===== config.mk =====
export PLATFORM = asap7
export DESIGN_NAME = rx_controller
export DESIGN_NICKNAME = d
export VERILOG_FILES = /design/src/rtl/rx_controller.sv
export SDC_FILE = /design/constraint.sdc
export NUM_CORES = 1
export LEC_CHECK = 0
export ABC_AREA = 1
export BUFFER_PORTS_ARGS = -buffer_cell BUFx2_ASAP7_75t_R
export CAP_MARGIN = 20
export CELL_PAD_IN_SITES_DETAIL_PLACEMENT = 0
export CELL_PAD_IN_SITES_GLOBAL_PLACEMENT = 1
export CORE_MARGIN = 1.2
export CORE_UTILIZATION = 41
export CORNER = BC
export CTS_CLUSTER_DIAMETER = 8
export DETAILED_ROUTE_END_ITERATION = 7
export GPL_TIMING_DRIVEN = 0
export PLACE_DENSITY = 0.71
export SYNTH_ARGS = -nofsm -noshare
export SYNTH_HDL_FRONTEND = slang
export SYNTH_SLANG_ARGS = --single-unit

===== constraint.sdc =====
# times in ps, capacitances in fF
create_clock -name clk -period 430 [get_ports clk]
set_input_delay 21.5 -clock clk [delete_from_list [all_inputs] [get_ports clk]]
set_output_delay 21.5 -clock clk [all_outputs]
set_load 3 [all_outputs]

===== src/rtl/rx_controller.sv =====
// UART receive FSM: synchronizes rx, frames LSB-first bytes on external midpoint strobes.
// start_detected 3 cycles after rx falls; rx_data_valid 1 cycle after stop strobe, held until valid & ready.
module rx_controller #(
  parameter int DATA_BITS = 8
) (
  input  logic                 clk,
  input  logic                 reset_n,
  input  logic                 rx,
  input  logic                 sampling_strobe,
  output logic                 start_detected,
  output logic [DATA_BITS-1:0] rx_data,
  output logic                 rx_data_valid,
  input  logic                 rx_data_ready,
  output logic                 framing_error,
  output logic                 overrun_error,
  output logic                 busy
);

  localparam int CNT_W = (DATA_BITS > 1) ? $clog2(DATA_BITS) : 1;
  localparam logic [CNT_W-1:0] LAST_BIT = CNT_W'(DATA_BITS - 1);

  typedef enum logic [2:0] {
    IDLE,
    START,
    DATA,
    STOP,
    WAIT_HIGH
  } state_t;

  state_t               state_q, state_d;
  logic                 sync1, rx_sync, rx_prev;
  logic [CNT_W-1:0]     bit_cnt_q, bit_cnt_d;
  logic [DATA_BITS-1:0] shift_q, shift_d;
  logic [DATA_BITS:0]   shift_in;
  logic                 start_q, fe_q, oe_q, valid_q;
  logic                 start_d, load_d, fe_d, oe_d;
  logic                 fall, slot_free;

  assign fall      = rx_prev & ~rx_sync;
  assign shift_in  = {rx_sync, shift_q};
  // A byte may land in the output register if it is empty or being drained this cycle.
  assign slot_free = ~valid_q | rx_data_ready;

  always_ff @(posedge clk) begin
    if (!reset_n) begin
      sync1   <= 1'b1;
      rx_sync <= 1'b1;
      rx_prev <= 1'b1;
    end else begin
      sync1   <= rx;
      rx_sync <= sync1;
      rx_prev <= rx_sync;
    end
  end

  always_comb begin
    state_d   = state_q;
    bit_cnt_d = bit_cnt_q;
    shift_d   = shift_q;
    start_d   = 1'b0;
    load_d    = 1'b0;
    fe_d      = 1'b0;
    oe_d      = 1'b0;
    case (state_q)
      IDLE: begin
        if (fall) begin
          start_d = 1'b1;
          state_d = START;
        end
      end
      START: begin
        if (sampling_strobe) begin
          if (!rx_sync) begin
            state_d   = DATA;
            bit_cnt_d = '0;
          end else begin
            state_d = IDLE;
          end
        end
      end
      DATA: begin
        if (sampling_strobe) begin
          shift_d = shift_in[DATA_BITS:1];
          if (bit_cnt_q == LAST_BIT) begin
            state_d = STOP;
          end else begin
            bit_cnt_d = bit_cnt_q + 1'b1;
          end
        end
      end
      STOP: begin
        if (sampling_strobe) begin
          if (rx_sync) begin
            if (slot_free) begin
              load_d = 1'b1;
            end else begin
              oe_d = 1'b1;
            end
            state_d = IDLE;
          end else begin
            fe_d    = 1'b1;
            state_d = WAIT_HIGH;
          end
        end
      end
      WAIT_HIGH: begin
        if (rx_sync) begin
          state_d = IDLE;
        end
      end
      default: state_d = IDLE;
    endcase
  end

  always_ff @(posedge clk) begin
    if (!reset_n) begin
      state_q   <= IDLE;
      bit_cnt_q <= '0;
      shift_q   <= '0;
      rx_data   <= '0;
      valid_q   <= 1'b0;
      start_q   <= 1'b0;
      fe_q      <= 1'b0;
      oe_q      <= 1'b0;
    end else begin
      state_q   <= state_d;
      bit_cnt_q <= bit_cnt_d;
      shift_q   <= shift_d;
      start_q   <= start_d;
      fe_q      <= fe_d;
      oe_q      <= oe_d;
      if (load_d) begin
        rx_data <= shift_q;
        valid_q <= 1'b1;
      end else if (valid_q && rx_data_ready) begin
        valid_q <= 1'b0;
      end
    end
  end

  // Outputs are forced low for the whole time reset is held, not just after the first reset edge.
  assign start_detected = reset_n & start_q;
  assign rx_data_valid  = reset_n & valid_q;
  assign framing_error  = reset_n & fe_q;
  assign overrun_error  = reset_n & oe_q;
  assign busy           = reset_n & (state_q != IDLE);

endmodule

==> flow_metrics.env, run 1 <==
export IMPL_cp_buffers_inverters=2
export IMPL_setup_violations=0
export IMPL_grt_pass1_vias=1407
export IMPL_tns_ps=0
export IMPL_dpl_worst_slack_ps=239
export IMPL_crit_family="simple AND/OR/NAND/NOR gates"
export IMPL_antenna_left=0
export IMPL_synthTopCellsByCount="29 x DFFHQNx1, 27 x INVx1, 27 x NOR2x1"
export IMPL_fin_nets=207
export IMPL_cts_tree="done"
export IMPL_wl_m4_um=20
export IMPL_num_rows=27
export IMPL_syn_inst=177
export IMPL_fmax_mhz=5330
export IMPL_whs_ps=2.95
export IMPL_finalCritPeriodShare_pct=43.7
export IMPL_hold_path_class="in -> reg"
export IMPL_yosysSeqAreaShare_pct=37.2
export IMPL_drv_cap=0
export IMPL_port_buffers=16
export IMPL_clk_pin_slew_worst_paths_ps=22
export IMPL_layoutNonFillerInstCount=257
export IMPL_power_leakage_uw=0.0169
export IMPL_rr_worst_depth=6
export IMPL_cp_slowest_cell="DFFHQNx1"
export IMPL_dp_cells=247
export IMPL_synth_nets=182
export IMPL_slew_viol_final=0
export IMPL_drt_iter0_markers=10
export IMPL_die_w_um=9.85
export IMPL_cts_root_buf="BUFx2"
export IMPL_powerDensity_nw_per_um2=7500
export IMPL_clk_latency_ps=36
export IMPL_yosysTopAreaCellShare_pct=37.2
export IMPL_slowest_delay_ps=59
export IMPL_min_period_ps=188
export IMPL_antennaDiodeCount=0
export IMPL_wl_m3_um=173
export IMPL_post_drt_wl_per_cell_um=1.33
export IMPL_critPathKind="reg -> reg"
export IMPL_htree_num_levels=2
export IMPL_area_growth_pct=15.4
export IMPL_post_cts_setup_buffer_count=0
export IMPL_cts_buffers=5
export IMPL_endpoint_kind="register"
export IMPL_drive_above_1_share_pct=32.0
export IMPL_dieArea_um2=97.0
export IMPL_slew_headroom_pct=82.7
export IMPL_synth_area_um2=22.7
export IMPL_critPathRequiredTime_ps=459
export IMPL_path_depth=6
export IMPL_synth_area_leaders="DFFHQNx1 37%, NOR2x1 10%, NAND2x1 8.5%"
export IMPL_routabilityCongestion=0.541
export IMPL_finalHoldViolCount=0
export IMPL_yosysMostFrequentCell="DFFHQNx1"
export IMPL_syn_mean_instance_area_um2=0.129
export IMPL_status="finished clean"
export IMPL_grt_pass1_wl_um=585
export IMPL_r2r_start="state_q[0]"
export IMPL_via_per_inst=5.42
export IMPL_start_kind="register"
export IMPL_yosys_warnings=1
export IMPL_async_flop_share_pct=0
export IMPL_yosys_area_top_type="DFFHQNx1"
export IMPL_grt_usage_pct=4.68
export IMPL_peakVddDrop_mv=1.34
export IMPL_die_h_um=9.85
export IMPL_ys_dominant_reg_cell="DFFHQNx1"
export IMPL_drt_wl_total_um=343
export IMPL_crit_chain="INVx3 -> NAND3x2 -> OR4x2 -> BUFx6f -> AND2x4 -> NOR2x2"
export IMPL_gr_total_overflow=0
export IMPL_m2Wirelength_um=135
export IMPL_drc_errors=0
export IMPL_worst_slack_ps=242
export IMPL_clock_sinks=29
export IMPL_rrSetupSlack_ps=242
export IMPL_grt_max_degree=11
export IMPL_reg2reg_to="rx_data[5]"
export IMPL_worst_pin_slew_ps=55.2
export IMPL_core_area_um2=53.9
export IMPL_final_setup_skew_ps=3.13
export IMPL_grt_setup_unrepaired="false"
export IMPL_start_util_pct=42.2
export IMPL_dr_pass1_iters=3
export IMPL_synth_cell_type_count=28
export IMPL_worstSetupStartpoint="state_q[0]"
export IMPL_io_pin_count=18
export IMPL_crit_end="rx_data[5]"
export IMPL_clock_path_buffers=2
export IMPL_crit_arrival_ps=217
export IMPL_dp_hpwl_um=268
export IMPL_vias=1392
export IMPL_post_route_util_pct=48.7
export IMPL_cp_max_fo=10
export IMPL_yosys_register_bits=29
stage by stage:
step	area [um2]	total power, uW
floorplan	22.7	135
global placement	25.5	139
detailed placement	25.5	139
CTS	26.3	199
global route	26.3	204
finish	26.3	197
per-layer routing:
layer / global-route usage (%) / vias up / part of all wire, %
M7: 0 / - / 0
M6: 0 / 0 / 0
M5: 1.98 / 0 / 3.8
M4: 2.11 / 18 / 5.8
M3: 9.63 / 44 / 50
M2: 9.02 / 733 / 39
M1: - / 597 / -
kinds of logic after synthesis:
family	Yosys count	synth area share, %
buffers and inverters	38	11.1
xor gates and xnor gates	1	0.705
DFF	29	37.2
and+or+nand+nor	76	34.0
AOI/OAI and AO/OA	33	17.0
sequential cells by signal, summed over array words and instances (netlist names):
register   count
start_q        1
shift_q        8
rx_data        8
rx_sync        1
state_q        3
oe_q           1
rx_prev        1
sync1          1
valid_q        1
bit_cnt_q      3
fe_q           1
worst register-to-register path, stage by stage, from the launching register on:
cell and delay, ps:
DFFHQNx1 59, INVx3 22, NAND3x2 12, OR4x2 39, BUFx6f 24, AND2x4 19, NOR2x2 6
layout by cell type (no fill, tap or decap):
| cell | instances |
|---|---|
| BUFx12f | 1 |
| NOR2x1 | 27 |
| AND2x4 | 2 |
| BUFx2 | 27 |
| NAND3x1 | 5 |
| AOI21x1 | 8 |
| AND3x1 | 2 |
| AOI211x1 | 1 |
| AO21x1 | 1 |
| BUFx4f | 2 |
| OA21x2 | 1 |
| NOR2x2 | 4 |
| INVx3 | 2 |
| OR4x2 | 1 |
| BUFx3 | 1 |
| AND2x2 | 7 |
| NAND2x1 | 22 |
| NAND3x2 | 1 |
| OR2x2 | 1 |
| AND4x1 | 2 |
| INVx1 | 27 |
| INVx8 | 1 |
| DFFHQNx1 | 29 |
| OAI21x1 | 14 |
| BUFx6f | 3 |
| NAND2x2 | 2 |
| OA211x2 | 8 |
| XNOR2x2 | 1 |
repair_timing:
item | 4_1_cts | 5_1_grt
hold buffers | 2 | 0
setup endpoints to repair | 0 | 0
hold endpoints to repair | 2 | 0
gates resized for setup | 0 | 0
worst min-delay path by stage:
| stage | startpoint | end | slack, ps | depth (start not counted) |
|---|---|---|---|---|
| 2_1_floorplan | rx | sync1 | 27 | 1 |
| 3_3_place_gp | sync1 | rx_sync | 31 | 1 |
| 3_5_place_dp | sync1 | rx_sync | 31 | 1 |
| 4_1_cts | rx_data_ready | oe_q | 2 | 3 |
| 5_1_grt | rx_data_ready | oe_q | 1 | 3 |
| 6_report | rx_data_ready | oe_q | 3 | 3 |
area by class of cell:
class / instances / area, um2
fill: 312 / 27.7
inverter: 29 / 1.40
buffer: 9 / 1.12
clock inverter: 1 / 0.0729
clock buffer: 7 / 0.554
sequential: 29 / 8.46
tap: 54 / 1.57
multi-input combinational: 110 / 11.8
timing repair buffer: 18 / 1.31
where the power goes:
| part | total [uW] | internal [uW] | leakage [uW] | switching [uW] |
|---|---|---|---|---|
| Sequential | 105 | 103 | 0.00469 | 2.32 |
| Clock | 61.8 | 25.4 | 0.000397 | 36.4 |
| Combinational | 29.8 | 10.0 | 0.0118 | 19.7 |
Power figures use the tool's default switching activity.
==> run 2, diff against run 1 <==
--- a/config.mk
+++ b/config.mk
@@ -16,7 +16,7 @@
 export CTS_CLUSTER_DIAMETER = 8
 export DETAILED_ROUTE_END_ITERATION = 7
 export GPL_TIMING_DRIVEN = 0
-export PLACE_DENSITY = 0.71
+export PLACE_DENSITY = 0.74
 export SYNTH_ARGS = -nofsm -noshare
 export SYNTH_HDL_FRONTEND = slang
 export SYNTH_SLANG_ARGS = --single-unit
==> constraint.sdc (replaced) <==
# times in ps, capacitances in fF
create_clock -name clk -period 170 [get_ports clk]
set_input_delay 8.5 -clock clk [delete_from_list [all_inputs] [get_ports clk]]
set_output_delay 8.5 -clock clk [all_outputs]
set_load 3 [all_outputs]
==> run 2 against run 1 <==
- hold slack lost 0.083 ps
- first-iteration DRC count grew 80%
- largest cell class unchanged
- total power grew to 2.6 times the previous value
- critical path type unchanged
- sequential power grew to 2.5 times the previous value
- flip-flop and latch count stayed put
- routed wire length increased by 7.9%
==> flow_metrics.env, run 2 (synthesis results as in run 1) <==
export IMPL_final_seq_area_um2=8.49
export IMPL_post_drt_wl_per_cell_um=1.35
export IMPL_slowest_delay_ps=40
export IMPL_fmax_mhz=5990
export IMPL_drt_iter0_markers=18
export IMPL_dr_pass1_iters=4
export IMPL_core_area_um2=53.9
export IMPL_die_h_um=9.85
export IMPL_htree_num_levels=2
export IMPL_start_kind="register"
export IMPL_powerDensity_nw_per_um2=18200
export IMPL_io_pin_count=18
export IMPL_grt_pass1_wl_um=624
export IMPL_dp_cells=247
export IMPL_fill_cells=298
export IMPL_tns_ps=0
export IMPL_routabilityCongestion=0.529
export IMPL_rrSetupSlack_ps=3
export IMPL_antenna_left=0
export IMPL_cp_max_fo=6
export IMPL_peakVddDrop_mv=3.59
export IMPL_drt_wl_total_um=370
export IMPL_r2r_start="state_q[1]"
export IMPL_finalCritPeriodShare_pct=98.2
export IMPL_area_growth_pct=23.3
export IMPL_clk_latency_ps=36
export IMPL_grt_usage_pct=4.92
export IMPL_layoutNonFillerInstCount=275
export IMPL_holdPathStages=4
export IMPL_multi_input_comb_area_um2=11.9
export IMPL_clk_pin_slew_worst_paths_ps=20
export IMPL_crit_family="simple AND/OR/NAND/NOR gates"
export IMPL_reg_top3="rx_data x8, shift_q x8"
export IMPL_final_common_cell="BUFx2"
export IMPL_fin_nets=225
export IMPL_final_setup_skew_ps=2.22
export IMPL_slew_headroom_pct=84.1
export IMPL_whs_ps=2.87
export IMPL_post_route_util_pct=52.0
export IMPL_start_util_pct=42.2
export IMPL_cts_buffers=5
export IMPL_antennaDiodeCount=0
export IMPL_min_period_ps=167
export IMPL_die_w_um=9.85
export IMPL_dieArea_um2=97.0
export IMPL_num_rows=27
export IMPL_setup_violations=0
export IMPL_grt_setup_unrepaired="true"
export IMPL_gr_total_overflow=0
export IMPL_critPathKind="reg -> reg"
export IMPL_cts_tree="done"
export IMPL_dp_hpwl_um=262
export IMPL_drv_cap=0
export IMPL_crit_arrival_ps=195
export IMPL_worst_pin_slew_ps=50.9
export IMPL_hold_path_class="in -> reg"
export IMPL_critPathRequiredTime_ps=198
export IMPL_cp_slowest_cell="DFFHQNx1"
export IMPL_drc_errors=0
export IMPL_port_buffers=16
export IMPL_rr_worst_depth=7
export IMPL_clock_path_buffers=2
export IMPL_finalHoldViolCount=0
export IMPL_cp_buffers_inverters=3
export IMPL_drive_above_1_share_pct=38.9
export IMPL_status="finished clean"
export IMPL_cts_root_buf="BUFx2"
export IMPL_clock_sinks=29
export IMPL_crit_chain="BUFx12 -> INVx8 -> NAND3x2 -> OR4x2 -> BUFx6f -> AND2x2 -> NOR2x1"
export IMPL_via_per_inst=5.39
export IMPL_worstHoldStart="rx_data_ready"
export IMPL_finalInstanceArea_um2=28.1
export IMPL_slew_viol_final=0
export IMPL_placedInstanceArea_um2=25.5
export IMPL_hold_end="oe_q"
export IMPL_power_leakage_uw=0.0196
export IMPL_endpoint_kind="register"
export IMPL_vias=1482
export IMPL_layout_common_cells="33 x BUFx2, 27 x NOR2x1, 27 x DFFHQNx1"
export IMPL_grt_max_degree=11
export IMPL_reg2reg_to="rx_data[3]"
export IMPL_grt_pass1_vias=1480
## run 2: final cells by class
type	count	share of cell area, %
Buffer	9	3.90
Clock buffer	7	1.98
Clock inverter	1	0.260
Inverter	29	5.04
Multi-Input combinational cell	110	42.4
Sequential cell	29	30.2
Tap cell	54	5.61
Timing Repair Buffer	36	10.6
## run 2: layer usage
layer | routed length (um) | GRT usage (%) | part of all wire [%]
M7 | 0 | 0 | 0
M6 | 0 | 0 | 0
M5 | 9 | 1.98 | 2.4
M4 | 22 | 1.86 | 5.9
M3 | 193 | 10.2 | 52
M2 | 144 | 9.83 | 39
## run 2: timing repair
action,CTS,global route
pin swaps,2,1
gates cloned,1,0
endpoints found under the hold margin,4,1
gates resized for setup,1,4
setup buffers,5,7
endpoints found under the setup margin,8,14
hold buffers,6,1
## run 2: metrics by stage
step	power, uW	setup WS (ps)
final	511	3.11
after floorplan	343	-3.21
after global placement	351	-14.6
after global routing	526	-2.81
after detailed placement	352	-16.0
after CTS	510	0.418
## run 2: worst max path at each step
stage	start	to	slack, ps	depth (start not counted)
after floorplan	state_q[0]	rx_data[5]	-3	6
after global placement	state_q[0]	rx_data[6]	-15	6
after detailed placement	state_q[0]	rx_data[6]	-16	6
after CTS	state_q[1]	rx_data[6]	0.4	7
after global routing	state_q[0]	state_q[2]	-3	6
final	state_q[1]	rx_data[3]	3	7
## run 2: where the power goes
part / switching (uW) / internal, uW
Combinational: 54.8 / 36.0
Clock: 90.8 / 64.1
Sequential: 3.84 / 261
Total: 149 / 362
## run 2: worst register-to-register path, delay by kind of cell (launching register included)
family | cells | stage delay (ps)
buf+inv | 3 | 49
flops | 1 | 40
simple gates | 4 | 71
